<file path="config.mk">
export PLATFORM = asap7
export DESIGN_NAME = cpu_io_port
export DESIGN_NICKNAME = d
export VERILOG_FILES = /design/src/rtl/cpu_io_port.sv
export SDC_FILE = /design/constraint.sdc
export NUM_CORES = 1
export LEC_CHECK = 0
export BUFFER_PORTS_ARGS = -buffer_cell BUFx2_ASAP7_75t_R
export CAP_MARGIN = 5
export CORE_AREA = 1 1 10.4 12.4
export CORNER = TC
export DETAILED_ROUTE_END_ITERATION = 10
export DIE_AREA = 0 0 11.4 13.4
export PLACE_DENSITY = 0.9
export SLEW_MARGIN = 25
export SYNTH_ARGS = -nofsm -noshare
export SYNTH_HDL_FRONTEND = slang
export SYNTH_SLANG_ARGS = --single-unit
</file>
<file path="constraint.sdc">
# times in ps, capacitances in fF
create_clock -name clk -period 660 [get_ports clk]
set_input_delay 99 -clock clk [delete_from_list [all_inputs] [get_ports clk]]
set_output_delay 99 -clock clk [all_outputs]
set_load 1 [all_outputs]
</file>
<file path="src/rtl/cpu_io_port.sv">
// cpu_io_port
// Byte-wide I/O port between the accumulator processor and an external host.
//   RX path: host bytes -> RX FIFO -> processor IN bus (popped by in_rd).
//   TX path: processor OUT bus (pushed by out_wr) -> TX FIFO -> host.
// Ports:
//   clk, reset (synchronous, active-low)
//   host_in_data/host_in_valid/host_in_ready   : host -> RX FIFO handshake
//   IN/in_avail/in_rd                          : RX head to processor, read strobe
//   OUT/out_wr/out_full                        : processor write strobe into TX FIFO
//   host_out_data/host_out_valid/host_out_ready: TX FIFO -> host handshake
//   err_clr/in_udf/out_ovf                     : sticky error flags and their clear
// Handshake rule for both host channels: a byte moves at a rising edge exactly
// when valid and ready are both high there; valid/ready never depend on each
// other combinationally, and every output is a function of registered state.
module cpu_io_port #(
  parameter int DEPTH = 4
) (
  input  logic       clk,
  input  logic       reset,
  input  logic [7:0] host_in_data,
  input  logic       host_in_valid,
  output logic       host_in_ready,
  output logic [7:0] IN,
  output logic       in_avail,
  input  logic       in_rd,
  input  logic [7:0] OUT,
  input  logic       out_wr,
  output logic       out_full,
  output logic [7:0] host_out_data,
  output logic       host_out_valid,
  input  logic       host_out_ready,
  input  logic       err_clr,
  output logic       in_udf,
  output logic       out_ovf
);

  localparam int AW = (DEPTH > 1) ? $clog2(DEPTH) : 1;
  localparam int CW = AW + 1;
  localparam logic [CW-1:0] FULL_CNT = CW'(DEPTH);

  // Storage is deliberately not reset; outputs mask it while empty.
  logic [7:0]    rx_mem_q [DEPTH];
  logic [7:0]    tx_mem_q [DEPTH];

  logic [AW-1:0] rx_wr_ptr_q, rx_wr_ptr_d, rx_rd_ptr_q, rx_rd_ptr_d;
  logic [AW-1:0] tx_wr_ptr_q, tx_wr_ptr_d, tx_rd_ptr_q, tx_rd_ptr_d;
  logic [CW-1:0] rx_cnt_q, rx_cnt_d, tx_cnt_q, tx_cnt_d;
  logic          in_udf_q, in_udf_d, out_ovf_q, out_ovf_d;

  logic rx_empty, rx_full, tx_empty, tx_full;
  logic rx_push, rx_pop, tx_push, tx_pop;

  // Fullness/emptiness come from the pre-edge counts only, so a full FIFO
  // refuses a push even when a pop happens in the same cycle.
  assign rx_empty = (rx_cnt_q == '0);
  assign rx_full  = (rx_cnt_q == FULL_CNT);
  assign tx_empty = (tx_cnt_q == '0);
  assign tx_full  = (tx_cnt_q == FULL_CNT);

  assign rx_push = host_in_valid && !rx_full;
  assign rx_pop  = in_rd && !rx_empty;
  assign tx_push = out_wr && !tx_full;
  assign tx_pop  = host_out_ready && !tx_empty;

  always_comb begin
    rx_wr_ptr_d = rx_wr_ptr_q;
    rx_rd_ptr_d = rx_rd_ptr_q;
    rx_cnt_d    = rx_cnt_q;
    tx_wr_ptr_d = tx_wr_ptr_q;
    tx_rd_ptr_d = tx_rd_ptr_q;
    tx_cnt_d    = tx_cnt_q;

    // Pointers wrap naturally because DEPTH is a power of two.
    if (rx_push) rx_wr_ptr_d = rx_wr_ptr_q + AW'(1);
    if (rx_pop)  rx_rd_ptr_d = rx_rd_ptr_q + AW'(1);
    if (tx_push) tx_wr_ptr_d = tx_wr_ptr_q + AW'(1);
    if (tx_pop)  tx_rd_ptr_d = tx_rd_ptr_q + AW'(1);

    case ({rx_push, rx_pop})
      2'b10:   rx_cnt_d = rx_cnt_q + CW'(1);
      2'b01:   rx_cnt_d = rx_cnt_q - CW'(1);
      default: rx_cnt_d = rx_cnt_q;
    endcase

    case ({tx_push, tx_pop})
      2'b10:   tx_cnt_d = tx_cnt_q + CW'(1);
      2'b01:   tx_cnt_d = tx_cnt_q - CW'(1);
      default: tx_cnt_d = tx_cnt_q;
    endcase

    // A new event wins over a same-cycle clear.
    in_udf_d  = (in_udf_q && !err_clr) || (in_rd && rx_empty);
    out_ovf_d = (out_ovf_q && !err_clr) || (out_wr && tx_full);
  end

  always_ff @(posedge clk) begin
    if (!reset) begin
      rx_wr_ptr_q <= '0;
      rx_rd_ptr_q <= '0;
      rx_cnt_q    <= '0;
      tx_wr_ptr_q <= '0;
      tx_rd_ptr_q <= '0;
      tx_cnt_q    <= '0;
      in_udf_q    <= 1'b0;
      out_ovf_q   <= 1'b0;
    end else begin
      rx_wr_ptr_q <= rx_wr_ptr_d;
      rx_rd_ptr_q <= rx_rd_ptr_d;
      rx_cnt_q    <= rx_cnt_d;
      tx_wr_ptr_q <= tx_wr_ptr_d;
      tx_rd_ptr_q <= tx_rd_ptr_d;
      tx_cnt_q    <= tx_cnt_d;
      in_udf_q    <= in_udf_d;
      out_ovf_q   <= out_ovf_d;
    end
  end

  always_ff @(posedge clk) begin
    if (reset && rx_push) rx_mem_q[rx_wr_ptr_q] <= host_in_data;
    if (reset && tx_push) tx_mem_q[tx_wr_ptr_q] <= OUT;
  end

  assign host_in_ready  = !rx_full;
  assign in_avail       = !rx_empty;
  assign IN             = rx_empty ? 8'd0 : rx_mem_q[rx_rd_ptr_q];
  assign out_full       = tx_full;
  assign host_out_valid = !tx_empty;
  assign host_out_data  = tx_empty ? 8'd0 : tx_mem_q[tx_rd_ptr_q];
  assign in_udf         = in_udf_q;
  assign out_ovf        = out_ovf_q;

endmodule
</file>
== After elaboration in Yosys (flattened, before gate mapping) ==
Memory sizes are Yosys's and may differ from the RTL's. A register that Yosys moved wholly into a read port is not among the register bits.
Index checks and enable logic that the tools add are counted.
Word-level totals
  register bits after elaboration: 16
  bits in writable memories: 64
  input port bits: 23
  memories kept: 2
Cells by class
  add/sub/neg operators: 8
  equality and inequality tests: 6
  mux-type cells: 12
  reductions and logical operators: 21
Memory list
  rx_mem_q: words 4, bits a word 8, rd ports 1, clocked after Yosys merged registers in 1, write ports 1, line 42  | logic [7:0] rx_mem_q [DEPTH];
  tx_mem_q: words 4, bits a word 8, rd ports 1, clocked after Yosys merged registers in 1, write ports 1, line 43  | logic [7:0] tx_mem_q [DEPTH];
Operator list (count)
  $mux 8: 2
  $pmux 3 s2: 2
  $logic_and 1x1->1: 10
  $add 2x1->2 const B: 4
  $mux 2: 4
  $add 3x1->3 const B: 2
  $eq 3x3->1 const B: 2
  $logic_not 3->1: 2
  $sub 3x1->3 const B: 2
  $logic_not 1->1: 5
  $eq 2x1->1 const B: 2
  $eq 2x2->1 const B: 2
  $mux 1: 4
  $reduce_bool 2->1: 2
  $logic_or 1x1->1: 2

== Logic depth before layout (Yosys ltp) ==
Gate-level depths: netlist (run 1).
  depth after elaboration: 6
  mapped depth: 7
  mapped depth without buffers: 4

== Worst setup path before layout (run 1) ==
OpenSTA, ideal clock, no wires.
  path kind: flip-flop to output port
  start point: register with a tool-made name
  end point: output IN[0]
  data arrival time: 179.2 ps
  path slack: 381.8 ps
  stages on the path, launching flop included: 5
  buffers on the path: 1
  cell sequence: DFFHQNx1 -> BUFx2 -> NAND2x1 -> OA211x2 -> OA21x2
RTL lines
  end, declared: line 23  | output logic [7:0] IN,

==> impl_metrics.csv, run 1 <==
group,metric,value,unit
status,outcome,"finished, final reports clean",
clock_tree,path_clk_slew,26,ps
clock_tree,cts_tree,"done",
yosys,synth.distinct_cells,30,
timing,setup_tns,0,ps
min_path,hp-start,"host_in_data[3]",
timing,rsz0062_at_grt,"no",
place,gp_congestion,0.5365,
route,drt_iter0_drc,93,
cells_and_area,final_cell_mix,"DFFHQNx1, INVx1, AND3x1",
clock_tree,cts-buffers-inserted,9,
critical_path,ff2ff_setup_slack,382,ps
route,routed_wl,1042,um
die,row_count,41,
die,die_w,11.40,um
timing,worstMarginPinSlew,145.9,ps
yosys,syn-mean-instance-area,0.1238,um^2
cells_and_area,nets,532,
yosys,netlist_instances,477,
timing,max_freq,2.492,GHz
yosys,ys_seq_elements,84,
clock_tree,insertion_delay,64,ps
yosys,synth_top_cell_area_share,41.49,%
die,ios,45,
timing,fin_ws,258.7,ps
die,initial_core_util,57.08,%
critical_path,required,561,ps
pwr,ir_worst_vdd,2457,uV
yosys,netlist_area,59.03,um^2
cells_and_area,layout_commonest_cell,"DFFHQNx1",
grt,grt.total_usage,8.484,%
cells_and_area,fin_util,62.58,%
timing,hold_viol_final,0,
clock_tree,root_buffer,"BUFx4",
yosys,synthTopCellsByArea,"DFFHQNx1, AND3x1, OA211x2",
min_path,min_to,"rx_mem_q[0][3]$_DFFE_PP_",
timing,clock_skew,3.840,ps
route,num_vias,4099,
clock_tree,post_cts.repair.setup_buffers,0,
yosys,syn-num-nets,500,
clock_tree,clock_sinks,84,
cells_and_area,drive_gt1_share,33.85,%
pwr,power.density,7166,mW/mm^2
cells_and_area,diodes,0,
grt,globalRouteOverflowTotal,0,
clock_tree,cts_max_level,3,
min_path,holdPathStages,2,
timing,period_share,60.81,%
yosys,ys.warnings.count,1,
yosys,ys_seq_area_share,41.49,%
die,dieArea,152.8,um^2
route,viasPerCell,6.878,
clock_tree,clock_path_buffers,2,
critical_path,rr_worst_depth,4,
job,cap_violations,0,
cells_and_area,syn_to_final_growth,9.633,%
critical_path,regToRegStartpoint,"tx_cnt_q[0]$_SDFFE_PN0P_",
pwr,p_leak,56.21,nW
timing,final-setup-viol-count,0,
route,drc,0,
route,detail_route.first_pass.iterations,3,
route,routedWlPerCell,1.748,um
pwr,finalPower,0.4638,mW
die,coreArea,103.4,um^2
grt,first_global_vias,3834,
critical_path,r2r_end,"tx_mem_q[2][6]$_DFFE_PP_",
die,die_height,13.40,um
critical_path,crit_type,"reg2out",
timing,fin_crit,401.3,ps
timing,whs,57.04,ps
clock_tree,ctsResizeCount,0,
timing,max-slew-margin-rel,54.41,%
critical_path,arrival,302,ps
yosys,yosys.area.top_type,"DFFHQNx1",
critical_path,cp-start-kind,"flip-flop",
place,dp_worst_setup_slack,322.4,ps
critical_path,critPathCaptureType,"output pin",
critical_path,cp_max_fo,14,
min_path,holdCritPathClass,"in2reg",
clock_tree,ctsHoldBuffers,0,
timing,maxSlewViolCount,0,
place,io_buffers,44,
grt,grt_pass1_wl,1717,um
grt,grt_max_degree,33,
route,ant_nets,0,
place,place_hpwl,768,um
-- synth_stat cells --
cell,number
OR3x1,29
BUFx4f,1
AND3x1,54
AO21x1,41
XOR2x2,2
OAI21x1,3
NOR2x1,10
BUFx3,7
DFFHQNx1,84
OA21x2,34
AO31x2,1
AO22x1,2
INVx2,2
INVx3,1
NAND2x1,40
BUFx6f,6
AND3x4,1
AOI21x1,2
BUFx2,11
XNOR2x2,4
AO21x2,12
NOR2x2,1
OA31x2,1
OR2x2,3
AOI22x1,2
AND2x2,8
NAND2x2,3
OR4x1,1
INVx1,73
OA211x2,38
-- per-layer routing --
layer	global-route usage (%)	wire (um)	share of wire (%)	vias to the layer above
M7	0	0	0	-
M2	17.89	381	37	2174
M6	0	0	0	0
M1	-	-	-	1663
M4	2.007	91	8.7	37
M3	18.20	540	52	225
M5	3.096	28	2.7	0
-- per-stage QoR --
| step | instance area [um^2] | instances |
|---|---|---|
| floorplan | 59.03 | 477 |
| global placement | 62.23 | 578 |
| detailed placement | 62.53 | 580 |
| CTS | 64.72 | 596 |
| global route | 64.72 | 596 |
| finish | 64.72 | 596 |
-- area by class of cell --
type / count / area (um^2)
Clock inverter: 1 / 0.07290
Inverter: 76 / 3.383
Fill cell: 506 / 38.70
Clock buffer: 15 / 2.114
Timing Repair Buffer: 46 / 3.499
Tap cell: 82 / 2.391
Sequential cell: 84 / 24.51
Multi-Input combinational cell: 292 / 28.75
-- sequential cells by signal, indices dropped and copies added (netlist names), named ones only --
name         flops
tx_cnt_q         3
rx_wr_ptr_q      2
tx_rd_ptr_q      2
rx_rd_ptr_q      2
rx_cnt_q         3
in_udf           1
tx_wr_ptr_q      2
rx_mem_q        32
out_ovf          1
tx_mem_q        32
-- critical path: stages (launching register included) --
cell,delay [ps]
DFFHQNx1,83
BUFx6f,36
BUFx6f,27
NAND2x1,11
OA211x2,35
OA21x2,25
BUFx2,19
-- how the worst max path moves through the flow --
stage,end,cells past startpoint
CTS,host_out_data[0],6
floorplan,IN[0],4
finish,host_out_data[0],6
global placement,IN[4],4
detailed placement,rx_mem_q[3][7]$_DFFE_PP_,5
global route,host_out_data[0],6
-- where the power goes --
group          internal [mW]  total, mW  switching (mW)
clock                 0.0620      0.112          0.0500
sequential             0.217      0.238          0.0217
combinational         0.0639      0.113          0.0495
-- logic make-up (layout without fill, tap and decap cells) --
logic type                after synthesis  after routing  share of synthesized area (%)
xor gates and xnor gates                6              6                          1.630
buffers and inverters                 101            138                          9.805
and+or+nand+nor                       150            150                          22.85
DFF                                    84             84                          41.49
AOI/OAI and AO/OA                     136            136                          24.23
Power figures use the tool's default switching activity.
==> inputs of run 2 (changes only) <==
ABC_AREA = 1   (was unset)
CORE_AREA = 1 1 10.9 13   (was 1 1 10.4 12.4)
DIE_AREA = 0 0 11.9 14   (was 0 0 11.4 13.4)
PLACE_DENSITY = 0.89   (was 0.9)
clock period = 320 ps   (was 660 ps; I/O delays follow)
==> run 2 against run 1 <==
  * Hold slack worse by 42 ps
  * Register-to-register slack worse by 340 ps
  * Wire length is 13% higher
  * Clock-buffer cell count is 4 lower
  * Die area is 9.1% higher
  * Synthesized area is 3.8% higher
  * Critical path type unchanged
  * Largest power group unchanged
  * Highest routed layer unchanged
==> impl_metrics.csv, run 2 <==
group,metric,value,unit
route,routed_wl,1180,um
die,die_height,14,um
grt,grt_max_degree,35,
yosys,netlist_instances,475,
timing,worstMarginPinSlew,121.0,ps
yosys,netlist_area,61.25,um^2
critical_path,max_stage_delay,79,ps
critical_path,critPathCaptureType,"output pin",
route,wl_m2,388,um
yosys,ys_seq_elements,84,
route,detail_route.first_pass.iterations,4,
yosys,synthTopCellsByCount,"DFFHQNx1, AO21x1, OAI21x1",
route,ant_nets,0,
timing,maxSlewViolCount,0,
clock_tree,cts_max_level,3,
route,dr_wl_m4,118,um
cells_and_area,diodes,0,
route,routedWlPerCell,1.947,um
clock_tree,insertion_delay,65,ps
clock_tree,clock_sinks,84,
clock_tree,cts-buffers-inserted,9,
timing,max-slew-margin-rel,62.19,%
timing,clock_skew,4.378,ps
timing,hold_viol_final,0,
die,initial_core_util,52.46,%
grt,globalRouteOverflowTotal,0,
critical_path,regToRegStartpoint,"tx_cnt_q[0]$_SDFFE_PN0P_",
timing,period_share,96.30,%
cells_and_area,final_cell_mix,"DFFHQNx1, AO21x1, OAI21x1",
yosys,synth_flop_cell,"DFFHQNx1",
die,ios,45,
yosys,ys_seq_area_share,39.99,%
place,dp.cells,589,
critical_path,crit_type,"reg2out",
min_path,hp-start,"host_in_data[0]",
pwr,ir_worst_vdd,5177,uV
grt,grt_pass1_wl,1890,um
die,coreArea,116.8,um^2
grt,first_global_vias,4083,
critical_path,cp-start-kind,"flip-flop",
clock_tree,ctsResizeCount,8,
cells_and_area,seq_area,24.51,um^2
critical_path,critPathSlowestCell,"DFFHQNx2",
timing,setup_tns,0,ps
pwr,p_leak,54.02,nW
cells_and_area,fill_cells,590,
cells_and_area,multi_input_area,32.69,um^2
yosys,syn-mean-instance-area,0.1289,um^2
cells_and_area,drive_gt1_share,19.31,%
die,dieArea,166.6,um^2
cells_and_area,layout_commonest_cell,"DFFHQNx1",
critical_path,ff2ff_setup_slack,39,ps
timing,rsz0062_at_grt,"no",
yosys,synth_top_cell_area_share,39.99,%
cells_and_area,fin_cells,606,
yosys,yosysMostFrequentCell,"DFFHQNx1",
clock_tree,ctsHoldBuffers,0,
die,row_count,44,
yosys,syn-num-nets,498,
min_path,min_to,"rx_mem_q[1][0]$_DFFE_PP_",
route,num_vias,4364,
status,outcome,"finished, final reports clean",
min_path,holdCritPathClass,"in2reg",
route,wl_m3,639,um
timing,fin_crit,308.2,ps
min_path,holdPathStages,3,
clock_tree,post_cts.repair.setup_buffers,0,
critical_path,required,272,ps
place,place_hpwl,889.2,um
route,viasPerCell,7.201,
cells_and_area,nets,536,
timing,max_freq,3.245,GHz
critical_path,cpMostUsedCell,"AO21x1",
cells_and_area,biggestRegsByFlops,"rx_mem_q: 32 flops, tx_mem_q: 32 flops",
place,io_buffers,44,
critical_path,arrival,260,ps
critical_path,r2r_end,"tx_mem_q[0][3]$_DFFE_PP_",
timing,final-setup-viol-count,0,
die,die_w,11.90,um
clock_tree,path_clk_slew,27,ps
yosys,ys.warnings.count,1,
critical_path,cp_max_fo,9,
place,gp_congestion,0.5223,
yosys,synthTopCellsByArea,"DFFHQNx1, AO21x1, OAI21x1",
critical_path,rr_worst_depth,5,
yosys,async_reset_ff_share,0,%
route,drt_iter0_drc,127,
yosys,synth.distinct_cells,24,
clock_tree,root_buffer,"BUFx4",
route,drc,0,
yosys,yosys.area.top_type,"DFFHQNx1",
critical_path,cp_cell_sequence,"INVx2, AO21x1, AO21x1, AOI21x1, BUFx2",
clock_tree,clock_path_buffers,2,
clock_tree,cts_tree,"done",
job,cap_violations,0,
cells_and_area,syn_to_final_growth,10.73,%
pwr,power.density,16300,mW/mm^2
grt,grt.total_usage,8.859,%
[run 2: cell count changes in the layout (fill, tap and decap cells not counted), moves of 17 or more]
cell	delta
AOI21x1	+20
INVx1	-34
NAND3x1	+17
OA211x2	-38
OAI21x1	+56
AO21x1	+41
AND3x1	-42
OA21x2	-27
OR4x1	+31
[run 2: area by class of cell]
cell class                 instances  area share (%)
clock buffer                      11           1.956
inverter                          46           3.160
timing repair buffer              54           6.019
sequential                        84           36.14
multi-input combinational        318           48.19
clock inverter                     5          0.7524
tap                               88           3.783
[run 2: kinds of logic (layout without fill, tap and decap cells)]
group | count (synthesis) | in the layout | synth area share, %
AOI/OAI and AO/OA | 172 | 172 | 28.68
DFF | 84 | 84 | 39.99
and+or+nand+nor | 143 | 144 | 23.73
xor gates and xnor gates | 2 | 2 | 0.5237
buffers and inverters | 74 | 116 | 7.070
[run 2: worst max path at each step]
| stage | cells past startpoint | endpoint | slack (ps) | start |
|---|---|---|---|---|
| final | 5 | IN[0] | 12 | flip-flop |
| after global routing | 4 | host_out_data[6] | 2 | tx_cnt_q[0]$_SDFFE_PN0P_ |
| after CTS | 4 | host_out_data[4] | 12 | tx_cnt_q[0]$_SDFFE_PN0P_ |
| after detailed placement | 5 | tx_mem_q[2][1]$_DFFE_PP_ | 46 | tx_cnt_q[0]$_SDFFE_PN0P_ |
| after global placement | 5 | rx_mem_q[1][6]$_DFFE_PP_ | 52 | rx_cnt_q[1]$_SDFFE_PN0P_ |
| after floorplan | 7 | rx_mem_q[2][6]$_DFFE_PP_ | 61 | rx_cnt_q[0]$_SDFFE_PN0P_ |
[run 2: critical path: cells and delay by family, from the launching register on]
family	cells	cell delay [ps]
buffers and inverters	2	49
AO/OA/AOI/OAI	3	66
flip-flops	1	79
[run 2: routing by layer]
layer	GRT usage, %	share of wire, %
M2	17.82	33
M3	19.52	54
M4	2.676	10
M5	2.699	2.8
M6	0	0
M7	0	0
[run 2: report_power, final]
part           internal [mW]  total (mW)  switching [mW]
logic                  0.165       0.364           0.199
registers              0.467       0.538          0.0709
clock network         0.0866       0.204           0.117
[run 2: per-stage QoR]
stage	utilization (%)	power [mW]	hold slack [ps]	cell area (um^2)	setup slack, ps
after floorplan	-	0.8330	49.29	61.25	61.48
after global placement	56.23	0.8974	50.24	65.65	52.46
after detailed placement	56.23	0.9073	50.90	65.65	46.12
after CTS	58.09	1.108	13.75	67.83	11.51
after global routing	58.09	1.139	11.66	67.83	1.621
final	58.09	1.106	14.64	67.83	11.83
==> inputs of run 3 (changes only) <==
CORE_AREA = 1 1 10.5 12.6   (was 1 1 10.9 13)
DIE_AREA = 0 0 11.5 13.6   (was 0 0 11.9 14)
PLACE_DENSITY = 0.91   (was 0.89)
clock period = 330 ps   (was 320 ps; I/O delays follow)
==> run 3 against run 2 <==
  * First-iteration DRC count fell by 46%
  * Sequential power shrank 3%
  * Setup slack worse by 0.91 ps
  * Power rose by 1.4%
  * Flip-flop and latch count stayed put
  * Register-to-register slack hardly changed
  * Critical path type unchanged
  * Hold slack improved by 2.3 ps
  * Core utilization is 5.5 points higher
  * Highest routed layer unchanged
==> impl_metrics.csv, run 3 (synthesized netlist as in run 2, its figures left out) <==
group,metric,value,unit
cells_and_area,syn_to_final_growth,11.31,%
timing,max_freq,3.134,GHz
cells_and_area,biggestRegsByFlops,"rx_mem_q: 32 flops, tx_mem_q: 32 flops",
place,dpl-instance-area,65.36,um^2
critical_path,arrival,270,ps
cells_and_area,nets,534,
grt,grt_pass1_wl,1873,um
critical_path,cp_max_fo,9,
critical_path,critPathCaptureType,"output pin",
timing,maxSlewViolCount,0,
critical_path,max_stage_delay,67,ps
clock_tree,path_clk_slew,27,ps
route,routedWlPerCell,1.828,um
timing,hold_viol_final,0,
timing,setup_tns,0,ps
die,row_count,42,
cells_and_area,diodes,0,
pwr,power.density,16450,mW/mm^2
pwr,p_leak,54.83,nW
timing,worstMarginPinSlew,121.1,ps
status,outcome,"finished, final reports clean",
critical_path,critPathSlowestCell,"DFFHQNx1",
die,initial_core_util,57.16,%
job,cap_violations,0,
route,drt_iter0_drc,69,
timing,period_share,96.69,%
timing,clock_skew,4.421,ps
place,dp.cells,583,
grt,grtUsagem4,2.790,%
grt,grt_max_degree,35,
clock_tree,cts_tree,"done",
critical_path,cp-start-kind,"flip-flop",
timing,fin_ws,10.92,ps
pwr,ir_worst_vdd,6218,uV
place,gp_congestion,0.5297,
grt,use_m2,18.44,%
cells_and_area,drive_gt1_share,18.80,%
timing,max-slew-margin-rel,62.17,%
cells_and_area,fill_cells,517,
die,die_w,11.50,um
route,viasPerCell,7.120,
grt,globalRouteOverflowTotal,0,
clock_tree,insertion_delay,64,ps
cells_and_area,layout_commonest_cell,"DFFHQNx1",
route,ant_nets,0,
critical_path,crit_buf_inv,2,
route,routed_wl,1097,um
critical_path,required,281,ps
die,coreArea,107.2,um^2
clock_tree,cts_max_level,3,
die,die_height,13.60,um
route,num_vias,4272,
clock_tree,clock_path_buffers,2,
die,dieArea,156.4,um^2
clock_tree,ctsHoldBuffers,0,
timing,fin_crit,319.1,ps
place,io_buffers,44,
timing,final-setup-viol-count,0,
clock_tree,cts-buffers-inserted,9,
die,ios,45,
place,place_hpwl,846.7,um
pwr,finalPower,1.122,mW
grt,first_global_vias,4136,
min_path,holdCritPathClass,"in2reg",
cells_and_area,fin_cells,600,
timing,whs,16.94,ps
critical_path,crit_type,"reg2out",
grt,grt.total_usage,9.039,%
route,detail_route.first_pass.iterations,3,
grt,grtUsagem3,20.26,%
clock_tree,root_buffer,"BUFx4",
critical_path,path_delay_family,"simple AND/OR/NAND/NOR gates",
place,dp_worst_setup_slack,53.31,ps
cells_and_area,final_cell_area,68.18,um^2
critical_path,cp_cell_sequence,"NAND2x1, NOR2x2, BUFx6f, AOI21x1, BUFx2",
cells_and_area,fin_util,63.62,%
route,drc,0,
cells_and_area,final_cell_mix,"DFFHQNx1, AO21x1, OAI21x1",
grt,grt.busiest_layer,"M3",
clock_tree,clock_sinks,84,
## run 3: cell type report
cell class | count | area, um^2 | area share, %
clock buffers | 14 | 2.318 | 3.400
multi-input cells | 317 | 32.54 | 47.73
inverters | 46 | 2.129 | 3.122
flip-flops and latches | 84 | 24.51 | 35.95
well taps | 84 | 2.449 | 3.593
repair buffers | 53 | 4.053 | 5.945
clock inverters | 2 | 0.1750 | 0.2566
## run 3: routing by layer
metal / wire [um] / vias up
M5: 25 / 0
M3: 593 / 252
M6: 0 / 0
M1: - / 1715
M7: 0 / -
M2: 385 / 2276
M4: 93 / 29
## run 3: tightest hold or removal path, delay by kind of cell
family | cells | cell delay (ps)
buf+inv | 1 | 20
compound gates | 1 | 9
simple gates | 1 | 18
## run 3: power breakdown
group / switching, mW / internal, mW
registers: 0.0678 / 0.453
clock network: 0.107 / 0.143
logic: 0.188 / 0.163
total: 0.362 / 0.759
## run 3: repair_timing
item / in CTS / in global routing
setup buffers: 0 / 1
pin swaps: 0 / 1
gates resized for setup: 3 / 3
endpoints found under the setup margin: 18 / 17
## run 3: final timing paths
path,slack (ps),depth (start not counted),startpoint,end
worst max-delay path,11,5,tx_cnt_q[0]$_SDFFE_PN0P_,host_out_data[4]
worst min-delay path,17,3,host_in_data[5],rx_mem_q[1][5]$_DFFE_PP_
worst max register to register,40,5,tx_cnt_q[0]$_SDFFE_PN0P_,tx_mem_q[2][5]$_DFFE_PP_
worst min register to register,50,1,tx_mem_q[3][1]$_DFFE_PP_,tx_mem_q[3][1]$_DFFE_PP_
